<file path="config.mk">
export PLATFORM = asap7
export DESIGN_NAME = dac_spi_rx_flat
export DESIGN_NICKNAME = d
export VERILOG_FILES = /design/src/rtl/dac_spi_pkg.sv /design/src/rtl/dac_spi_rx_if.sv /design/src/rtl/dac_spi_rx_edge_sync.sv /design/src/rtl/dac_spi_rx.sv /design/src/flat_wrapper.sv
export SDC_FILE = /design/constraint.sdc
export NUM_CORES = 1
export LEC_CHECK = 0
export ABC_AREA = 0
export CORE_UTILIZATION = 61
export CORNER = BC
export DETAILED_ROUTE_END_ITERATION = 12
export DONT_BUFFER_PORTS = 1
export GPL_ROUTABILITY_DRIVEN = 1
export PLACE_DENSITY = 0.79
export SLEW_MARGIN = 20
export SYNTH_ARGS = -nofsm -noshare
export SYNTH_HDL_FRONTEND = slang
export SYNTH_SLANG_ARGS = --single-unit
</file>
<file path="constraint.sdc">
# times in ps, capacitances in fF
create_clock -name clk_in -period 210 [get_ports clk_in]
set_clock_uncertainty 10 [all_clocks]
set_input_delay 63 -clock clk_in [delete_from_list [all_inputs] [get_ports clk_in]]
set_output_delay 63 -clock clk_in [all_outputs]
set_load 1 [all_outputs]
</file>
<file path="src/rtl/dac_spi_pkg.sv">
// Shared definitions for the DAC serial-link frame receiver.
// Frame layout (MSB first): [15:14] don't-care, [13:12] power-down mode, [11:0] DAC code.
package dac_spi_pkg;

    localparam int unsigned FRAME_BITS_DEF  = 16;
    localparam int unsigned SYNC_STAGES_DEF = 2;
    localparam int unsigned TIMEOUT_CYC_DEF = 1000;

    localparam int unsigned DATA_W = 12;
    localparam int unsigned PD_LSB = 12;
    localparam int unsigned PD_MSB = 13;

    typedef enum logic [1:0] {
        PD_NORMAL = 2'b00,
        PD_1K     = 2'b01,
        PD_100K   = 2'b10,
        PD_HIZ    = 2'b11
    } pd_mode_t;

    typedef enum logic [1:0] {
        IDLE,
        SHIFT,
        HOLD
    } rx_state_t;

    // Increment that sticks at all-ones.
    function automatic logic [15:0] sat_inc16(input logic [15:0] v);
        return (v == '1) ? v : v + 16'd1;
    endfunction

endpackage

</file>
<file path="src/rtl/dac_spi_rx_if.sv">
// Serial-link inputs and received-frame output handshake of dac_spi_rx.
// DAC_RX_STATS_EN adds the frame_cnt / err_cnt statistics outputs.
interface dac_spi_rx_if;

    logic                            sclk;
    logic                            sync;
    logic                            dac_din;
    logic [dac_spi_pkg::DATA_W-1:0]  out_data;
    logic [1:0]                      out_pd;
    logic                            out_valid;
    logic                            out_ready;
    logic                            frame_err;
    logic                            timeout_err;
    logic                            overrun;
`ifdef DAC_RX_STATS_EN
    logic [15:0]                     frame_cnt;
    logic [15:0]                     err_cnt;
`endif

    // Receiver side
    modport slave (
        input  sclk, sync, dac_din, out_ready,
        output out_data, out_pd, out_valid, frame_err, timeout_err, overrun
`ifdef DAC_RX_STATS_EN
        , output frame_cnt, err_cnt
`endif
    );

    // Link driver / frame consumer side
    modport master (
        output sclk, sync, dac_din, out_ready,
        input  out_data, out_pd, out_valid, frame_err, timeout_err, overrun
`ifdef DAC_RX_STATS_EN
        , input frame_cnt, err_cnt
`endif
    );

endinterface

</file>
<file path="src/rtl/dac_spi_rx_edge_sync.sv">
// Multi-flop synchroniser for one asynchronous line, with rise/fall detect
// against a one-cycle delayed copy of the synchronised level.
module spi_edge_sync #(
    parameter int unsigned STAGES = 2
) (
    input  logic clk_in,
    input  logic rst,
    input  logic async_in,
    output logic level,
    output logic rise,
    output logic fall
);

    logic [STAGES-1:0] chain_q;
    logic              prev_q;
    logic [STAGES:0]   settle_q;

    // Chain and delayed copy load idle-high; edges are masked until the chain
    // has been refilled from the pin after reset, so a line already low at
    // reset release does not look like a fresh falling edge.
    always_ff @(posedge clk_in) begin
        if (rst) begin
            chain_q  <= '1;
            prev_q   <= 1'b1;
            settle_q <= '0;
        end else begin
            chain_q  <= {chain_q[STAGES-2:0], async_in};
            prev_q   <= chain_q[STAGES-1];
            settle_q <= {settle_q[STAGES-1:0], 1'b1};
        end
    end

    assign level = chain_q[STAGES-1];
    assign rise  = settle_q[STAGES] &  chain_q[STAGES-1] & ~prev_q;
    assign fall  = settle_q[STAGES] & ~chain_q[STAGES-1] &  prev_q;

endmodule

</file>
<file path="src/rtl/dac_spi_rx.sv">
// Receiver for 16-bit DAC serial frames observed on sclk/sync/dac_din,
// oversampled on clk_in and presented on a valid/ready output register.
// Optional build macro: DAC_RX_STATS_EN (adds frame_cnt / err_cnt).
module dac_spi_rx
    import dac_spi_pkg::*;
#(
    parameter int unsigned FRAME_BITS  = FRAME_BITS_DEF,
    parameter int unsigned SYNC_STAGES = SYNC_STAGES_DEF,
    parameter int unsigned TIMEOUT_CYC = TIMEOUT_CYC_DEF
) (
    input  logic         clk_in,
    input  logic         rst,
    dac_spi_rx_if.slave  bus
);

    localparam int unsigned CNT_W = $clog2(FRAME_BITS + 1);
    localparam int unsigned TMO_W = $clog2(TIMEOUT_CYC + 1);
    localparam logic [CNT_W-1:0] LAST_BIT = CNT_W'(FRAME_BITS - 1);
    localparam logic [TMO_W-1:0] TMO_LAST = TMO_W'(TIMEOUT_CYC - 1);

    logic sclk_fall, sclk_level_unused, sclk_rise_unused;
    logic sync_s, sync_rise, sync_fall;
    logic din_s, din_rise_unused, din_fall_unused;

    spi_edge_sync #(.STAGES(SYNC_STAGES)) u_sclk_sync (
        .clk_in(clk_in), .rst(rst), .async_in(bus.sclk),
        .level(sclk_level_unused), .rise(sclk_rise_unused), .fall(sclk_fall)
    );

    spi_edge_sync #(.STAGES(SYNC_STAGES)) u_sync_sync (
        .clk_in(clk_in), .rst(rst), .async_in(bus.sync),
        .level(sync_s), .rise(sync_rise), .fall(sync_fall)
    );

    spi_edge_sync #(.STAGES(SYNC_STAGES)) u_din_sync (
        .clk_in(clk_in), .rst(rst), .async_in(bus.dac_din),
        .level(din_s), .rise(din_rise_unused), .fall(din_fall_unused)
    );

    rx_state_t              state_q, state_n;
    logic [FRAME_BITS-1:0]  shift_q;
    logic [CNT_W-1:0]       bit_cnt_q;
    logic [TMO_W-1:0]       tmo_q;
    logic                   frame_done_q, frame_err_q, timeout_err_q;
    logic                   clear_cnt, do_shift, tmo_inc, done_n, ferr_n, terr_n;

    // Leading don't-care bits of the frame; shifted through but never decoded.
    logic [FRAME_BITS-PD_MSB-2:0] hdr_unused;
    assign hdr_unused = shift_q[FRAME_BITS-1:PD_MSB+1];

    // Frame state register.
    always_ff @(posedge clk_in) begin
        if (rst) state_q <= IDLE;
        else     state_q <= state_n;
    end

    // Next-state and datapath controls for the frame FSM.
    always_comb begin
        state_n   = state_q;
        clear_cnt = 1'b0;
        do_shift  = 1'b0;
        tmo_inc   = 1'b0;
        done_n    = 1'b0;
        ferr_n    = 1'b0;
        terr_n    = 1'b0;
        unique case (state_q)
            IDLE: begin
                if (sync_fall) begin
                    state_n   = SHIFT;
                    clear_cnt = 1'b1;
                end
            end
            SHIFT: begin
                if (sync_rise) begin
                    ferr_n  = 1'b1;
                    state_n = IDLE;
                end else if (sclk_fall && !sync_s) begin
                    do_shift = 1'b1;
                    if (bit_cnt_q == LAST_BIT) begin
                        done_n  = 1'b1;
                        state_n = HOLD;
                    end
                end else if (tmo_q == TMO_LAST) begin
                    terr_n  = 1'b1;
                    state_n = HOLD;
                end else begin
                    tmo_inc = 1'b1;
                end
            end
            HOLD: begin
                if (sync_rise) state_n = IDLE;
            end
            default: state_n = IDLE;
        endcase
    end

    // Shift register, bit/timeout counters and registered event pulses.
    always_ff @(posedge clk_in) begin
        if (rst) begin
            shift_q       <= '0;
            bit_cnt_q     <= '0;
            tmo_q         <= '0;
            frame_done_q  <= 1'b0;
            frame_err_q   <= 1'b0;
            timeout_err_q <= 1'b0;
        end else begin
            frame_done_q  <= done_n;
            frame_err_q   <= ferr_n;
            timeout_err_q <= terr_n;
            if (clear_cnt) begin
                bit_cnt_q <= '0;
                tmo_q     <= '0;
            end else if (do_shift) begin
                shift_q   <= {shift_q[FRAME_BITS-2:0], din_s};
                bit_cnt_q <= bit_cnt_q + 1'b1;
                tmo_q     <= '0;
            end else if (tmo_inc) begin
                tmo_q <= tmo_q + 1'b1;
            end
        end
    end

    logic [DATA_W-1:0] data_q;
    logic [1:0]        pd_q;
    logic              valid_q, overrun_q;

    // Output register: load on frame_done when empty or being drained this
    // cycle, otherwise drop the new frame and flag overrun.
    always_ff @(posedge clk_in) begin
        if (rst) begin
            data_q    <= '0;
            pd_q      <= '0;
            valid_q   <= 1'b0;
            overrun_q <= 1'b0;
        end else begin
            overrun_q <= 1'b0;
            if (frame_done_q) begin
                if (!valid_q || bus.out_ready) begin
                    data_q  <= shift_q[DATA_W-1:0];
                    pd_q    <= shift_q[PD_MSB:PD_LSB];
                    valid_q <= 1'b1;
                end else begin
                    overrun_q <= 1'b1;
                end
            end else if (valid_q && bus.out_ready) begin
                valid_q <= 1'b0;
            end
        end
    end

    assign bus.out_data    = data_q;
    assign bus.out_pd      = pd_q;
    assign bus.out_valid   = valid_q;
    assign bus.frame_err   = frame_err_q;
    assign bus.timeout_err = timeout_err_q;
    assign bus.overrun     = overrun_q;

`ifdef DAC_RX_STATS_EN
    logic [15:0] frame_cnt_q, err_cnt_q;

    // Saturating counters of completed frames (overruns included) and errors.
    always_ff @(posedge clk_in) begin
        if (rst) begin
            frame_cnt_q <= '0;
            err_cnt_q   <= '0;
        end else begin
            if (frame_done_q)                 frame_cnt_q <= sat_inc16(frame_cnt_q);
            if (frame_err_q || timeout_err_q) err_cnt_q   <= sat_inc16(err_cnt_q);
        end
    end

    assign bus.frame_cnt = frame_cnt_q;
    assign bus.err_cnt   = err_cnt_q;
`endif

endmodule

</file>
<file path="src/flat_wrapper.sv">
// flat-port wrapper written by rule: the top's interface ports become plain ports
module dac_spi_rx_flat import dac_spi_pkg::*;
#(
    parameter int unsigned FRAME_BITS  = FRAME_BITS_DEF,
    parameter int unsigned SYNC_STAGES = SYNC_STAGES_DEF,
    parameter int unsigned TIMEOUT_CYC = TIMEOUT_CYC_DEF
)
  (clk_in, rst, bus_sclk, bus_sync, bus_dac_din, bus_out_ready, bus_out_data, bus_out_pd, bus_out_valid, bus_frame_err, bus_timeout_err, bus_overrun);
  dac_spi_rx_if bus_i ();
  input  logic clk_in;
  input  logic rst;
  input wire logic [$bits(bus_i.sclk)-1:0] bus_sclk;
  input wire logic [$bits(bus_i.sync)-1:0] bus_sync;
  input wire logic [$bits(bus_i.dac_din)-1:0] bus_dac_din;
  input wire logic [$bits(bus_i.out_ready)-1:0] bus_out_ready;
  output wire logic [$bits(bus_i.out_data)-1:0] bus_out_data;
  output wire logic [$bits(bus_i.out_pd)-1:0] bus_out_pd;
  output wire logic [$bits(bus_i.out_valid)-1:0] bus_out_valid;
  output wire logic [$bits(bus_i.frame_err)-1:0] bus_frame_err;
  output wire logic [$bits(bus_i.timeout_err)-1:0] bus_timeout_err;
  output wire logic [$bits(bus_i.overrun)-1:0] bus_overrun;
  assign bus_i.sclk = bus_sclk;
  assign bus_i.sync = bus_sync;
  assign bus_i.dac_din = bus_dac_din;
  assign bus_i.out_ready = bus_out_ready;
  assign bus_out_data = bus_i.out_data;
  assign bus_out_pd = bus_i.out_pd;
  assign bus_out_valid = bus_i.out_valid;
  assign bus_frame_err = bus_i.frame_err;
  assign bus_timeout_err = bus_i.timeout_err;
  assign bus_overrun = bus_i.overrun;
  dac_spi_rx #(.FRAME_BITS(FRAME_BITS), .SYNC_STAGES(SYNC_STAGES), .TIMEOUT_CYC(TIMEOUT_CYC)) u_core (.clk_in(clk_in), .rst(rst), .bus(bus_i));
endmodule
</file>
<file path="asap7_excerpts/config.mk">
# Some lines of asap7/config.mk
# A value set with ?= is a default, which the design's own settings replace.
export DONT_USE_CELLS          = *x1p*_ASAP7* *xp*_ASAP7*
export DONT_USE_CELLS          += SDF* ICG*
export IO_PLACER_H             ?= M4
export IO_PLACER_V             ?= M5
export MIN_ROUTING_LAYER       ?= M2
export MIN_CLK_ROUTING_LAYER   ?= M4
export MAX_ROUTING_LAYER       ?= M7
</file>
<file path="asap7_excerpts/tech.lef">
# Some lines of asap7/lef/asap7_tech_1x_201209.lef
LAYER M1
  TYPE ROUTING ;
  DIRECTION VERTICAL ;
  PITCH 0.036 ;
  WIDTH 0.018 ;
END M1
LAYER M2
  TYPE ROUTING ;
  DIRECTION HORIZONTAL ;
  WIDTH 0.018 ;
  PITCH 0.045 0.036 ;
END M2
LAYER M3
  TYPE ROUTING ;
  DIRECTION VERTICAL ;
  PITCH 0.036 ;
  WIDTH 0.018 ;
END M3
LAYER M4
  TYPE ROUTING ;
  DIRECTION HORIZONTAL ;
  PITCH 0.048 ;
  WIDTH 0.024 ;
END M4
LAYER M5
  TYPE ROUTING ;
  DIRECTION VERTICAL ;
  PITCH 0.048 ;
  WIDTH 0.024 ;
END M5
LAYER M6
  TYPE ROUTING ;
  DIRECTION HORIZONTAL ;
  PITCH 0.064 ;
  WIDTH 0.032 ;
END M6
LAYER M7
  TYPE ROUTING ;
  DIRECTION VERTICAL ;
  PITCH 0.064 ;
  WIDTH 0.032 ;
  TYPE ROUTING ;
  DIRECTION VERTICAL ;
END M7
# Some lines of asap7/lef/asap7sc7p5t_28_R_1x_220121a.lef
SITE asap7sc7p5t
  CLASS CORE ;
  SIZE 0.054 BY 0.270 ;
END asap7sc7p5t
</file>
<file path="asap7_excerpts/setRC.tcl">
# Some lines of asap7/setRC.tcl
# Resistance in kohm and capacitance in fF, per um of wire. Final timing uses extracted values instead.
set_layer_rc -layer M2 -resistance 4.62311E-02 -capacitance 1.84542E-01
set_layer_rc -layer M3 -resistance 3.63251E-02 -capacitance 1.53955E-01
set_layer_rc -layer M4 -resistance 2.03083E-02 -capacitance 1.89434E-01
set_layer_rc -layer M5 -resistance 1.93005E-02 -capacitance 1.71593E-01
set_layer_rc -layer M6 -resistance 1.18619E-02 -capacitance 1.76146E-01
set_layer_rc -layer M7 -resistance 1.25311E-02 -capacitance 1.47030E-01
set_wire_rc -signal -resistance 3.23151E-02 -capacitance 1.73323E-01
set_wire_rc -clock -resistance 5.13971E-02 -capacitance 1.44549E-01
</file>
<file path="asap7_excerpts/cells.lib">
/* An excerpt, not the whole library; the values are those that the flow read. Cells: for some kinds
   of gate, the type with the most total area after synthesis of the first run. Some cells of the
   worst setup path after layout of the first run are included. Delay tables are given for some arcs
   of that path. Units and nominal conditions, the same in each file, are given once. Other cells,
   attributes and tables are omitted. */
/* asap7/lib/NLDM/asap7sc7p5t_INVBUF_RVT_FF_nldm_220122.lib.gz */
library (asap7sc7p5t_INVBUF_RVT_FF_nldm_211120) {
  delay_model : table_lookup;
  capacitive_load_unit (1,ff);
  leakage_power_unit : "1pW";
  time_unit : "1ps";
  voltage_unit : "1V";
  nom_temperature : 0;
  nom_voltage : 0.77;
  operating_conditions (PVT_0P77V_0C) {
    process : 1;
    temperature : 0;
    voltage : 0.77;
  }
  cell (INVx1_ASAP7_75t_R) {
    area : 0.04374;
    leakage_power () {
      value : 32.6162;
    }
    pin (Y) {
      direction : output;
      function : "!A";
      max_capacitance : 46.08;
    }
    pin (A) {
      direction : input;
      capacitance : 0.683716;
      rise_capacitance : 0.683678;
      fall_capacitance : 0.683716;
    }
  }
}
/* asap7/lib/NLDM/asap7sc7p5t_OA_RVT_FF_nldm_211120.lib.gz */
library (asap7sc7p5t_OA_RVT_FF_nldm_211120) {
  cell (OA211x2_ASAP7_75t_R) {
    area : 0.11664;
    leakage_power () {
      value : 109.87;
    }
    pin (Y) {
      direction : output;
      function : "(A1 * B * C) + (A2 * B * C)";
      max_capacitance : 92.16;
    }
    pin (A1) {
      direction : input;
      capacitance : 0.541166;
      rise_capacitance : 0.536639;
      fall_capacitance : 0.541166;
    }
    pin (A2) {
      direction : input;
      capacitance : 0.570419;
      rise_capacitance : 0.570067;
      fall_capacitance : 0.570419;
    }
    pin (B) {
      direction : input;
      capacitance : 0.437017;
      rise_capacitance : 0.437017;
      fall_capacitance : 0.430291;
    }
    pin (C) {
      direction : input;
      capacitance : 0.447261;
      rise_capacitance : 0.447261;
      fall_capacitance : 0.439142;
    }
  }
}
/* asap7/lib/NLDM/asap7sc7p5t_SIMPLE_RVT_FF_nldm_211120.lib.gz */
library (asap7sc7p5t_SIMPLE_RVT_FF_nldm_250407) {
  lu_table_template (delay_template_7x7) {
    variable_1 : input_net_transition;
    variable_2 : total_output_net_capacitance;
  }
  cell (AND3x1_ASAP7_75t_R) {
    area : 0.08748;
    pin (Y) {
      direction : output;
      function : "(A * B * C)";
      max_capacitance : 46.08;
      timing () {
        related_pin : "A";
        timing_sense : positive_unate;
        timing_type : combinational;
        cell_fall (delay_template_7x7) {
          index_1 ("5, 10, 20, 40, 80, 160, 320");
          index_2 ("0.72, 1.44, 2.88, 5.76, 11.52, 23.04, 46.08");
          values ( \
            "10.2643, 12.181, 15.6693, 22.3972, 35.7342, 62.3396, 115.561", \
            "11.8677, 13.7837, 17.2888, 24.019, 37.3569, 63.9926, 117.178", \
            "14.2767, 16.2625, 19.8274, 26.5819, 39.934, 66.5519, 119.776", \
            "17.5378, 19.602, 23.245, 30.0465, 43.4388, 70.0801, 123.268", \
            "21.8646, 24.0818, 27.8221, 34.6348, 48.0665, 74.7831, 128.002", \
            "27.556, 30.0225, 34.002, 40.9646, 54.3476, 81.0568, 134.278", \
            "34.7785, 37.6748, 42.1804, 49.4959, 62.9972, 89.7097, 142.949" \
          );
        }
      }
    }
    pin (A) {
      direction : input;
      capacitance : 0.653322;
      rise_capacitance : 0.652422;
      fall_capacitance : 0.653322;
    }
    pin (B) {
      direction : input;
      capacitance : 0.612447;
      rise_capacitance : 0.612447;
      fall_capacitance : 0.601276;
    }
    pin (C) {
      direction : input;
      capacitance : 0.645417;
      rise_capacitance : 0.645417;
      fall_capacitance : 0.633478;
    }
  }
  cell (NAND2x1_ASAP7_75t_R) {
    area : 0.08748;
    cell_leakage_power : 73.0228;
    leakage_power () {
      value : 73.0228;
    }
    pin (Y) {
      direction : output;
      function : "(!A) + (!B)";
      max_capacitance : 46.08;
    }
    pin (A) {
      direction : input;
      capacitance : 1.07898;
      rise_capacitance : 1.07898;
      fall_capacitance : 1.04531;
    }
    pin (B) {
      direction : input;
      capacitance : 1.08055;
      rise_capacitance : 1.07894;
      fall_capacitance : 1.08055;
    }
  }
  cell (OR3x1_ASAP7_75t_R) {
    area : 0.08748;
    cell_leakage_power : 72.8067;
    leakage_power () {
      value : 72.8067;
    }
    pin (Y) {
      direction : output;
      function : "(A) + (B) + (C)";
      max_capacitance : 46.08;
    }
    pin (A) {
      direction : input;
      capacitance : 0.653695;
      rise_capacitance : 0.653695;
      fall_capacitance : 0.652467;
    }
    pin (B) {
      direction : input;
      capacitance : 0.613187;
      rise_capacitance : 0.60146;
      fall_capacitance : 0.613187;
    }
    pin (C) {
      direction : input;
      capacitance : 0.646268;
      rise_capacitance : 0.633163;
      fall_capacitance : 0.646268;
    }
  }
  cell (OR4x1_ASAP7_75t_R) {
    area : 0.10206;
    pin (Y) {
      direction : output;
      function : "(A) + (B) + (C) + (D)";
      max_capacitance : 46.08;
      timing () {
        related_pin : "C";
        timing_sense : positive_unate;
        timing_type : combinational;
        cell_fall (delay_template_7x7) {
          index_1 ("5, 10, 20, 40, 80, 160, 320");
          index_2 ("0.72, 1.44, 2.88, 5.76, 11.52, 23.04, 46.08");
          values ( \
            "25.011, 27.8934, 32.5978, 40.5182, 54.6336, 81.568, 134.871", \
            "25.9044, 28.7735, 33.4832, 41.4054, 55.5268, 82.4623, 135.765", \
            "27.6714, 30.5369, 35.2469, 43.1719, 57.2928, 84.2386, 137.544", \
            "30.6466, 33.6204, 38.3894, 46.3987, 60.5524, 87.5018, 140.802", \
            "35.292, 38.3431, 43.2666, 51.441, 65.8672, 92.9728, 146.29", \
            "43.4682, 46.7068, 51.8352, 60.2463, 74.8031, 102.075, 155.58", \
            "58.0273, 61.5575, 67.1063, 75.9418, 90.8791, 118.162, 171.656" \
          );
        }
      }
    }
    pin (A) {
      direction : input;
      capacitance : 0.65693;
      rise_capacitance : 0.65693;
      fall_capacitance : 0.65538;
    }
    pin (B) {
      direction : input;
      capacitance : 0.613645;
      rise_capacitance : 0.602144;
      fall_capacitance : 0.613645;
    }
    pin (C) {
      direction : input;
      capacitance : 0.612334;
      rise_capacitance : 0.599666;
      fall_capacitance : 0.612334;
    }
    pin (D) {
      direction : input;
      capacitance : 0.630443;
      rise_capacitance : 0.61667;
      fall_capacitance : 0.630443;
    }
  }
}
/* asap7/lib/NLDM/asap7sc7p5t_SEQ_RVT_FF_nldm_220123.lib */
library (asap7sc7p5t_SEQ_RVT_FF_nldm_220123) {
  cell (DFFHQNx1_ASAP7_75t_R) {
    area : 0.2916;
    leakage_power () {
      value : 150.698;
    }
    pin (QN) {
      direction : output;
      function : "IQN";
      max_capacitance : 46.08;
    }
    pin (CLK) {
      direction : input;
      capacitance : 0.52201;
      rise_capacitance : 0.517449;
      fall_capacitance : 0.52201;
    }
    pin (D) {
      direction : input;
      capacitance : 0.62135;
      rise_capacitance : 0.62135;
      fall_capacitance : 0.619256;
    }
    ff (IQN,IQNN) {
      clocked_on : "CLK";
      next_state : "!D";
    }
  }
}
</file>
# Yosys cells after proc, flatten, opt, wreduce, memory -nomap -nowiden
# Cells that the tools add are included.
[totals]
regBits = 64
latchBits = 0
ramBits = 0
mem_bits_ro = 0
output_inout_bits = 18
word_cells = 86
mem_count = 0
[op_classes]
add_sub_neg = 2
n_mul = 0
div_mod_pow = 0
magnitude_cmp = 0
n_eq_ne = 9
shifts = 0
mux = 25
n_bitwise = 13
n_reduce_logical = 17
[op_table]
columns = ["op", "n"]
rows = [
  ["two-way mux 1 bit", 18],
  ["two-way mux 2 bit", 6],
  ["adder 10 x 1 -> 10 bit, second input constant", 1],
  ["== test 10 bit, second input constant", 1],
  ["OR reduction 4 bit", 2],
  ["inverter 1 bit", 7],
  ["AND 1 bit", 6],
  ["case mux 2 bit (3 select lines)", 1],
  ["AND reduction 2 bit", 3],
  ["OR reduction 2 bit", 3],
  ["adder 5 x 1 -> 5 bit, second input constant", 1],
  ["== test 5 x 4 -> 1 bit, second input constant", 1],
  ["inequality test 2 x 1 -> 1 bit, second input constant", 2],
  ["inequality test 4 x 1 -> 1 bit, second input constant", 1],
  ["inequality test 4 x 3 -> 1 bit, second input constant", 1],
  ["AND reduction 4 bit", 1],
  ["OR reduction 3 bit", 1],
  ["== test 2 x 1 -> 1 bit, second input constant", 1],
  ["== test 2 bit, second input constant", 1],
  ["logical AND 1 bit", 2],
  ["zero test 1 bit", 2],
  ["zero test 2 bit", 1],
  ["inequality test 2 bit, second input constant", 1],
  ["nonzero test 2 bit", 1],
  ["logical OR 1 bit", 1],
]

# Longest topological paths before layout
# Gate-level depths: netlist of the first run.
[logic_depth]
word_depth = 8
mapped_depth = 6
ltp_nobuf = 5

# Modules after synthesis
# From an unflattened synthesis of the first run, not the netlist that was laid out.
[hier_totals]
cells_unflattened = 290
area_unflattened_um2 = 39.045
[modules_own_cells]
columns = ["mod", "instances", "cells_per_inst", "area_each_um2"]
rows = [
  ["dac_spi_rx", 1, 239, 31.216],
  ["spi_edge_sync", 3, 17, 2.610],
]

# Worst setup path after synthesis of the first run
# No wires, ideal clock.
[synth_path]
kind = "register -> register"
from = "register u_core.tmo_q[6]"
to = "register u_core.state_q[1]"
arrival_time_ps = 172.0
required_ps = 185.5
setup_slack_ps = 13.6
stages_incl_launch_ff = 6
path_buffers = 0
synth_period_minus_slack_ps = 196.4
cell_sequence = "DFFHQNx1 > OR4x1 > OR4x1 > AND4x2 > OR5x1 > AOI21x1"
[synth_between]
elab_chain_cells = 3
[synth_rtl]
columns = ["item", "line", "rtl"]
rows = [
  ["start, declared", "dac_spi_rx.sv:43", "logic [TMO_W-1:0] tmo_q;"],
  ["start signal, assigned", "dac_spi_rx.sv:118", "tmo_q <= tmo_q + 1'b1;"],
  ["== test 10 bit", "dac_spi_rx.sv:83", "end else if (tmo_q == TMO_LAST) begin"],
  ["inequality test 4 x 1 -> 1 bit (no source line)", "--", ""],
  ["AND reduction 4 bit (no source line)", "--", ""],
  ["end signal, assigned", "dac_spi_rx.sv:54", "else state_q <= state_n;"],
  ["end, declared", "dac_spi_rx.sv:40", "rx_state_t state_q, state_n;"],
]
# No other way between the ends.
# A chain may end at the register's enable or synchronous reset.

# Final worst setup path of the first run
[layout_path]
from = "register u_core.u_sync_sync.chain_q[1]"
to = "register u_core.tmo_q[7]"
[layout_between]
elab_chain_cells = 6
word_cells_on_any_way = 16
classes_between = "8 x mux; 5 x bitwise; 3 x reduce/logical"
[layout_rtl]
columns = ["item", "line", "rtl"]
rows = [
  ["start, declared", "dac_spi_rx_edge_sync.sv:14", "logic [STAGES-1:0] chain_q;"],
  ["start signal, assigned", "dac_spi_rx_edge_sync.sv:27", "chain_q <= {chain_q[STAGES-2:0], async_in};"],
  ["inverter 1 bit / zero test 1 bit (equally long branches)", "dac_spi_rx_edge_sync.sv:35, dac_spi_rx.sv:77", ""],
  ["AND 1 bit / logical AND 1 bit (equally long branches)", "dac_spi_rx_edge_sync.sv:35, dac_spi_rx.sv:77", ""],
  ["AND 1 bit / two-way mux 1 bit (equally long branches)", "dac_spi_rx_edge_sync.sv:35, dac_spi_rx.sv:77", ""],
  ["two-way mux 1 bit (on tied branches)", "dac_spi_rx.sv:68, dac_spi_rx.sv:74", ""],
  ["two-way mux 1 bit", "dac_spi_rx.sv:66", "unique case (state_q)"],
  ["OR reduction 3 bit (no source line)", "--", ""],
]
# Parallel ways exist; a longest one is shown, timed or not.

# The excerpt's cells in the synthesized netlist of the first run
[synth_cell_usage]
columns = ["cell", "n", "area_um2"]
rows = [
  ["DFFHQNx1", 61, 17.788],
  ["OA211x2", 32, 3.732],
  ["INVx1", 54, 2.362],
  ["NAND2x1", 25, 2.187],
  ["OR3x1", 17, 1.487],
  ["OR4x1", 7, 0.714],
  ["AND3x1", 6, 0.525],
  ["types not in the excerpt (21)", 67, 7.217],
  ["total", 269, 36.013],
]

# Slew, load and delay along the final worst setup path of the first run
# With extracted wires. A load is pins plus wire; the timer also models wire resistance, so a delay can differ from the table's value at that load.
[layout_path_start]
kind = "register -> register"
launch_clk_at_ps = 43.5
[layout_path_arcs]
columns = ["cell", "pins", "edges", "input_wire_delay_ps", "input_slew_ps", "load_fF", "cell_delay_ps", "t_out_ps"]
rows = [
  ["DFFHQNx1", "CLK -> QN", "rise -> rise", 0.0, 21.6, 3.85, 49.9, 93.4],
  ["INVx1", "A -> Y", "rise -> fall", 0.2, 32.1, 1.41, 11.7, 105.3],
  ["AND3x1", "A -> Y", "fall -> fall", 0.1, 14.4, 2.96, 18.4, 123.8],
  ["OR4x1", "C -> Y", "fall -> fall", 0.5, 17.6, 7.88, 47.3, 171.5],
  ["OR5x1", "E -> Y", "fall -> fall", 0.4, 47.4, 1.17, 38.7, 210.6],
  ["AOI211x1", "A2 -> Y", "fall -> rise", 0.1, 14.1, 0.87, 11.5, 222.3],
]
[layout_capture]
arrival_time_ps = 222.4
required_ps = 232.8
setup_slack_ps = 10.4

==> results.tsv, run 1 <==
metric	value	unit
slowest_delay	50	ps
gp_congestion	0.525	
synth_fp_nets	275	
fmax	5010	MHz
clk_path_buf_depth	2	
cp_slowest_cell	DFFHQNx1	
drive_above_1_share	30.0	%
finalWorstSetupSlack	10.4	ps
status	complete, no violations	
syn_to_final_growth	11.9	%
boundaryPins	24	
wirelength	536	um
period_share	95.0	%
route.detailed.drc	0	
numCtsBuffers	9	
fin_nets	289	
finalMaxSlewViolations	0	
ys_seq_area_share	49.4	%
crit_chain	INVx1 -> AND3x1 -> OR4x1 -> OR5x1 -> AOI211x1	
hold_buffers	0	
grt_max_degree	28	
grt_usage	7.67	%
hold_viol	0	
start_kind	flop	
relSlewSlack	75.7	%
ys_warn_count	1	
cap_violations	0	
htreeDepth	3	
place_ws	11.4	ps
path_clk_slew	23	ps
synth_top_cell_by_area	DFFHQNx1	
rsz0062_at_grt	no	
cp_max_fo	9	
synth.distinct_cells	28	
cts-root-buf	BUFx2	
grt_pass1_wl	879	um
leakage	26.0	nW
ir_drop	0.00525	V
cp_data_required_time	233	ps
coreArea	57.6	um^2
synth_top_area_share	49.4	%
syn_avg_cell_area	0.134	um^2
netlist_area	36.0	um^2
start_util	62.6	%
fin_setup_tns	0	ps
ant_nets	0	
port_buffers	0	
vias_per_cell	6.47	
holdCritPathClass	input port to flop	
dp_hpwl	380	um
first_global_vias	2046	
synthCells	269	
tightest_slew	77.8	ps
ys_seq_elements	61	
vias	2219	
cp.arrival	222	ps
fin_crit	200	ps
cts_setup_buffers	0	
netlist_top_cells_area	DFFHQNx1 49%, OA211x2 10%, INVx1 6.6%, NAND2x1 6.1%, OR3x1 4.1%	
die_h	9.68	um
power	0.000873	W
clock_sinks	61	
antenna_cells	0	
power_density	21700	nW/um^2
dieArea	93.8	um^2
drt-pass1-iter-count	3	
crit_type	flop to flop	
clock_latency	45	ps
rows	28	
postCtsResizedCells	0	
setup_violations	0	
die_width	9.68	um
cts_tree	built	
synthFlopType	DFFHQNx1	
wl_per_cell	1.56	um
cp-end-kind	flop	
grt_overflow_total	0	
synth_async_sr_flop_share	0	%
drt-initial-drc-count	51	
placed cells by master, fill, tap and decap left out, drive strengths merged, types with 2 or more instances in the layout:
master  instances
OR3            18
BUF            30
AND2            4
NAND2          25
OAI21           4
AND3            6
OA31            3
DFFHQN         61
OA211          32
OR2             4
AO21            3
NOR2            7
OR5             5
AND4            6
AND5            2
INV            54
AOI21           3
OA21            7
OR4             8
synthesized netlist by cell type, drive strengths merged (4+ instances only):
cell type and number:
NAND2 25, DFFHQN 61, OR5 5, OR2 4, OR4 8, OA211 32
AND2 4, AND3 6, OA21 7, BUF 12, OAI21 4, INV 54
AND4 6, OR3 18, NOR2 7
worst max-delay path: cells and delay by family, from the launching register on:
family                 cells  cell delay (ps)
DFF                        1               50
and+or+nand+nor            3              104
buffers and inverters      1               12
AOI/OAI and AO/OA          1               12
state kept, by name, summed over array words and instances, names as in the netlist, 2 cells and up:
| name | count |
|---|---|
| u_core.shift_q | 14 |
| u_core.bit_cnt_q | 5 |
| u_core.bus.out_pd | 2 |
| u_core.u_sclk_sync.chain_q | 2 |
| u_core.u_sync_sync.settle_q | 2 |
| u_core.state_q | 2 |
| u_core.u_din_sync.chain_q | 2 |
| u_core.tmo_q | 10 |
| u_core.bus.out_data | 12 |
| u_core.u_sync_sync.chain_q | 2 |
layer usage:
layer | GRT usage (%) | vias to the layer above | routed length [um]
M7 | 0 | - | 0
M2 | 16.9 | 1155 | 212
M6 | 0 | 0 | 0
M3 | 14.3 | 106 | 251
M1 | - | 937 | -
M5 | 3.71 | 0 | 19
M4 | 2.79 | 21 | 52
final timing paths:
path	cells after the start	slack, ps	to	start
max	5	10	u_core.tmo_q[7]	u_core.u_sync_sync.chain_q[1]
min	1	8	u_core.u_sclk_sync.chain_q[0]	bus_sclk
max reg2reg	5	10	u_core.tmo_q[7]	u_core.u_sync_sync.chain_q[1]
min reg2reg	1	18	u_core.u_din_sync.chain_q[1]	u_core.u_din_sync.chain_q[0]
per-stage QoR:
stage	hold slack, ps	std cells	util, %	area (um^2)
finish	8.48	343	70.0	40.3
global route	4.78	343	70.0	40.3
CTS	0.303	342	69.9	40.2
detailed placement	20.8	327	66.2	38.1
global placement	20.5	327	66.2	38.1
floorplan	20.4	269	-	36.0
logic make-up (layout without fill, tap and decap cells):
group	after synthesis	after routing	synth area share (%)
compound gates	54	54	18.2
xor+xnor	2	2	0.891
buf+inv	66	84	9.03
flops	61	61	49.4
simple gates	86	86	22.5
where the power goes:
group          leakage, nW  total [W]  internal, W  switching, W
registers             9.79   0.000440     0.000437    0.00000237
clock network         1.85   0.000417     0.000259      0.000159
logic                 14.4  0.0000160   0.00000612    0.00000983
total                 26.0   0.000873     0.000702      0.000171
layout make-up:
type,instances,area (um^2)
fill,271,17.2
multi-input combinational,142,15.0
inverter,54,2.36
clock buffer,15,2.14
timing repair buffer,15,1.41
sequential,61,17.8
tap,56,1.63
(Power assumes the default switching activity.)
==> run 2, diff against run 1 <==
==> constraint.sdc (replaced) <==
# times in ps, capacitances in fF
create_clock -name clk_in -period 230 [get_ports clk_in]
set_clock_uncertainty 10 [all_clocks]
set_input_delay 69 -clock clk_in [delete_from_list [all_inputs] [get_ports clk_in]]
set_output_delay 69 -clock clk_in [all_outputs]
set_load 1 [all_outputs]
==> run 2 against run 1 <==
Critical path depth did not move; clock-buffer cell count shrank 1; via count rose by 0.50%; sequential cell count is the same.
==> results.tsv, run 2 (synthesized netlist as in run 1, its figures left out) <==
metric	value	unit	change
grt_usage	7.65	%	-0.016 points
vias	2230		+0.50%
drt-pass1-iter-count	4		+1
swShare	22.5	%	+3.0 points
start_util	62.6	%	unchanged
crit_chain	OR4x1 -> OR4x1 -> AND4x2 -> OR5x1 -> AOI21x1		
antenna_cells	0		unchanged
cp_max_fo	6		-3
path_clk_slew	23	ps	about the same
cp_data_required_time	255	ps	+23 ps
wl_m2	213	um	+0.47%
cp_top_family	simple AND/OR/NAND/NOR gates		
p_switching	0.000158	W	-7.4%
fin_crit	205	ps	+4.95 ps
period_share	88.9	%	-6.1 points
first_global_vias	2074		+1.4%
cp_slowest_cell	DFFHQNx1		
rows	28		unchanged
holdCritPathClass	input port to flop		
drive_above_1_share	27.7	%	-2.3 points
wl_m3	257	um	+2.4%
cts-root-buf	BUFx2		
ant_nets	0		unchanged
syn_to_final_growth	7.81	%	
dp.cells	318		-2.8%
power_density	18100	nW/um^2	-16%
leakage	24.0	nW	-7.7%
pwr-share-clk	41.1	%	-6.7 points
boundaryPins	24		unchanged
cp.arrival	230	ps	+7 ps
hold_buffers	0		unchanged
tightest_slew	78.9	ps	+1.03 ps
clock_sinks	61		unchanged
coreArea	57.6	um^2	unchanged
cp-end-kind	flop		
rsz0062_at_grt	no		
combPwrFrac	1.7	%	about the same
fmax	4890	MHz	-2.4%
grt_max_degree	33		+18%
hold_viol	0		unchanged
mostFrequentLayoutCells	61 x DFFHQNx1, 54 x INVx1, 32 x OA211x2		
start_kind	flop		
instances_no_fill	334		-2.6%
dieArea	93.8	um^2	unchanged
seq_power_share	57.2	%	+6.8 points
grt_pass1_wl	902	um	+2.6%
postCtsResizedCells	0		unchanged
worst-path-buf-inv	0		-1
fin_setup_tns	0	ps	unchanged
cts_setup_buffers	0		unchanged
route.detailed.drc	0		unchanged
holdWs	6.44	ps	-2.04 ps
numCtsBuffers	9		unchanged
htreeDepth	3		unchanged
crit_path_frequent_cell	OR4x1		
ir_drop	0.00351	V	-33%
wl_m4	47	um	-9.6%
slowest_delay	52	ps	+2 ps
setup_violations	0		unchanged
power	0.000702	W	-20%
vias_per_cell	6.68		+3.2%
wl_per_cell	1.59	um	+1.9%
relSlewSlack	75.4	%	-0.32 points
status	complete, no violations		
die_width	9.68	um	unchanged
final_common_cell	DFFHQNx1		
largest_reg_flops	14		unchanged
grt_overflow_total	0		unchanged
gp_congestion	0.522		-0.55%
cap_violations	0		unchanged
clock_latency	45	ps	about the same
cts_tree	built		
crit_type	flop to flop		
fin_nets	279		-3.5%
clk_path_buf_depth	2		unchanged
die_h	9.68	um	unchanged
finalMaxSlewViolations	0		unchanged
internal-power	0.000544	W	-23%
final_core_util	67.5	%	-2.6 points
drt-initial-drc-count	37		-27%
dp_hpwl	354	um	-6.8%
top_register	u_core.shift_q		
port_buffers	0		unchanged
wirelength	532	um	-0.75%
## run 2: final cells by class
type | count | area [um^2]
fill | 279 | 18.7
tap | 56 | 1.63
clock inverter | 2 | 0.146
sequential | 61 | 17.8
multi-input combinational | 142 | 15.0
clock buffer | 14 | 1.43
timing repair buffer | 5 | 0.496
inverter | 54 | 2.36
## run 2: worst paths after layout
kind                                 from                             end  slack [ps]  depth (start not counted)
min                                   rst  u_core.u_sync_sync.settle_q[1]           6                          1
max                       u_core.tmo_q[5]               u_core.state_q[1]          25                          5
min reg2reg  u_core.u_din_sync.chain_q[0]    u_core.u_din_sync.chain_q[1]          21                          1
max reg2reg               u_core.tmo_q[5]               u_core.state_q[1]          25                          5
## run 2: per-layer routing
layer	up-vias	GRT usage, %	share of wire (%)
M6	0	0	0
M3	93	14.8	48
M7	-	0	0
M1	918	-	-
M4	18	3.42	8.8
M2	1201	16.7	40
M5	0	2.49	2.6
## run 2: power by group through the flow
stage | clock network, W | registers [W] | logic (W)
final | 0.000289 | 0.000401 | 0.0000119
after global placement | 0 | 0.000418 | 0.0000117
after detailed placement | 0 | 0.000418 | 0.0000119
after global routing | 0.000303 | 0.000402 | 0.0000126
after CTS | 0.000289 | 0.000401 | 0.0000119
after floorplan | 0 | 0.000418 | 0.0000122
## run 2: metrics by stage
step	cell area (um^2)	setup WS, ps
after global placement	37.3	28.6
after floorplan	36.0	33.6
after detailed placement	37.3	26.9
after global routing	38.8	21.9
final	38.8	25.5
after CTS	38.8	28.7
==> run 3, diff against run 2 <==
--- a/config.mk
+++ b/config.mk
@@ -8,6 +8,7 @@
 export ABC_AREA = 0
 export CORE_UTILIZATION = 61
 export CORNER = BC
+export CTS_BUF_LIST = BUFx8_ASAP7_75t_R
 export DETAILED_ROUTE_END_ITERATION = 12
 export DONT_BUFFER_PORTS = 1
 export GPL_ROUTABILITY_DRIVEN = 1
@@ -15,4 +16,6 @@
 export SLEW_MARGIN = 20
 export SYNTH_ARGS = -nofsm -noshare
 export SYNTH_HDL_FRONTEND = slang
+export SYNTH_HIERARCHICAL = 1
+export SYNTH_MINIMUM_KEEP_SIZE = 0
 export SYNTH_SLANG_ARGS = --single-unit
==> constraint.sdc (replaced) <==
# times in ps, capacitances in fF
create_clock -name clk_in -period 192 [get_ports clk_in]
set_clock_uncertainty 10 [all_clocks]
set_input_delay 57.6 -clock clk_in [delete_from_list [all_inputs] [get_ports clk_in]]
set_output_delay 57.6 -clock clk_in [all_outputs]
set_load 1 [all_outputs]
==> run 3 against run 2 <==
The flow now finishes with violations (setup timing); critical path depth grew 2; global-route usage shrank 0.26 points; clock power grew 47%; clock-buffer cell count shrank 4; sequential power grew 27%.
==> results.tsv, run 3 <==
metric	value	unit	change
status	finished with violations		
violations	setup timing		
ir_drop	0.00537	V	+53%
relSlewSlack	87.5	%	+12 points
crit_start	u_core/u_sync_sync/chain_q[1]		
ys_warn_count	36		+35
die_h	9.80	um	+1.2%
route.detailed.drc	0		unchanged
leakage	30.9	nW	+29%
fin_nets	313		+12%
rsz0062_at_grt	yes		
rrSetupSlack	-15	ps	-41 ps
cp.arrival	233	ps	+3 ps
boundaryPins	24		unchanged
vias	2319		+4.0%
largest_reg_flops	14		unchanged
synth_fp_nets	283		+2.9%
reg2regPathDepth	7		+2
cap_violations	0		unchanged
vias_per_cell	6.34		-5.1%
internal-power	0.000760	W	+40%
cp-end-kind	flop		
start_kind	flop		
place_area	40.2	um^2	+8.0%
swShare	20.6	%	-2.0 points
timing.rr.end	u_core/tmo_q[9]		
first_global_vias	2141		+3.2%
antenna_cells	0		unchanged
combPwrFrac	2.3	%	+0.6 points
holdCritPathClass	input port to flop		
numCtsBuffers	9		unchanged
drt-initial-drc-count	25		-32%
power	0.000957	W	+36%
pwr-share-clk	44.4	%	+3.3 points
coreArea	58.8	um^2	+2.1%
power_density	21800	nW/um^2	+20%
grt_overflow_total	0		unchanged
dp_hpwl	380	um	+7.5%
finalMaxSlewViolations	0		unchanged
rr_startpoint	u_core/u_sync_sync/chain_q[1]		
final_common_cell	DFFHQNx1		
die_width	9.80	um	+1.2%
clock_latency	39	ps	-6 ps
syn_to_final_growth	18.2	%	
clock_sinks	64		+4.9%
grt_pass1_wl	912	um	+1.1%
setup_violations	20		+20
dieArea	96.1	um^2	+2.5%
rows	28		unchanged
drive_above_1_share	38.1	%	+10 points
cts_tree	built		
synthCells	277		+3.0%
fin_crit	207	ps	+2.94 ps
crit_type	flop to flop		
place_ws	-19.9	ps	-46.8 ps
start_util	63.2	%	+0.63 points
fin_area	43.9	um^2	+13%
tightest_slew	39.9	ps	-39.0 ps
clk_path_buf_depth	2		unchanged
drt-pass1-iter-count	3		-1
netlist_area	37.2	um^2	+3.2%
gp_congestion	0.580		+11%
wl_per_cell	1.54	um	-3.6%
period_share	108	%	+19 points
seq_power_share	53.3	%	-3.9 points
cts-root-buf	BUFx8		
finalWorstSetupSlack	-15.4	ps	-40.9 ps
syn_avg_cell_area	0.134	um^2	+0.18%
hold_buffers	0		unchanged
p_switching	0.000197	W	+24%
fmax	4820	MHz	-1.4%
grt_max_degree	21		-36%
cp_data_required_time	218	ps	-38 ps
wirelength	562	um	+5.6%
top_register	u_core/shift_q		
hold_viol	0		unchanged
grt_usage	7.39	%	-0.26 points
mostFrequentLayoutCells	64 x DFFHQNx1, 49 x INVx1, 29 x OA211x2		
path_clk_slew	11	ps	-12 ps
ant_nets	0		unchanged
cp_max_fo	7		+1
htreeDepth	3		unchanged
crit_path_end	u_core/tmo_q[9]		
port_buffers	0		unchanged
-- run 3: power by group through the flow --
stage	logic, W	registers, W	clock network [W]
finish	0.0000221	0.000510	0.000424
global route	0.0000229	0.000510	0.000442
CTS	0.0000219	0.000511	0.000427
detailed placement	0.0000205	0.000525	0
global placement	0.0000203	0.000525	0
floorplan	0.0000161	0.000525	0
-- run 3: worst min-delay path by stage --
stage,cells past startpoint,startpoint,endpoint,slack (ps)
after global routing,1,rst,u_core/u_sclk_sync/settle_q[0],1
after floorplan,1,u_core/u_sclk_sync/settle_q[1],u_core/u_sclk_sync/settle_q[2],20
final,1,rst,u_core/u_sclk_sync/settle_q[0],2
after CTS,1,rst,u_core/u_sclk_sync/settle_q[0],2
after detailed placement,1,u_core/u_sync_sync/settle_q[1],u_core/u_sync_sync/settle_q[2],21
after global placement,1,u_core/u_sync_sync/settle_q[1],u_core/u_sync_sync/settle_q[2],20
-- run 3: repair_timing --
action / in CTS / in global routing
cloned: 1 / 1
pin swaps: 15 / 3
gates resized for setup: 15 / 4
hold endpoints to repair: 0 / 0
setup endpoints to repair: 26 / 27
setup buffers: 2 / 2
-- run 3: per-stage QoR --
stage | util, % | std cells | setup TNS [ps] | hold WS (ps)
finish | 74.7 | 366 | -162 | 2.10
global route | 74.7 | 366 | -226 | 1.45
CTS | 73.9 | 363 | -158 | 2.05
detailed placement | 68.5 | 346 | -345 | 20.8
global placement | 68.5 | 346 | -261 | 20.1
floorplan | - | 277 | -78.4 | 19.8
-- run 3: final cells by class --
| cell class | count | area (um^2) |
|---|---|---|
| Clock inverter | 4 | 0.262 |
| Tap cell | 56 | 1.63 |
| Clock buffer | 10 | 1.75 |
| Timing Repair Buffer | 31 | 3.30 |
| Multi-Input combinational cell | 146 | 15.8 |
| Sequential cell | 64 | 18.7 |
| Inverter | 55 | 2.55 |
| Fill cell | 254 | 14.9 |
-- run 3: worst max-delay path: stages (launching register included) --
cell	delay [ps]
DFFHQNx1	46
INVx4	7
AND3x4	18
BUFx6f	12
OR3x1	28
OR4x2	44
OR3x1	24
AND3x1	13
-- run 3: per-layer routing --
metal,global-route usage (%),vias up,routed length (um),share of wire (%)
M4,2.93,29,40,7.1
M2,15.9,1238,230,41
M5,3.32,0,20,3.6
M6,0,0,0,0
M7,0,-,0,0
M1,-,954,-,-
M3,14.1,98,271,48
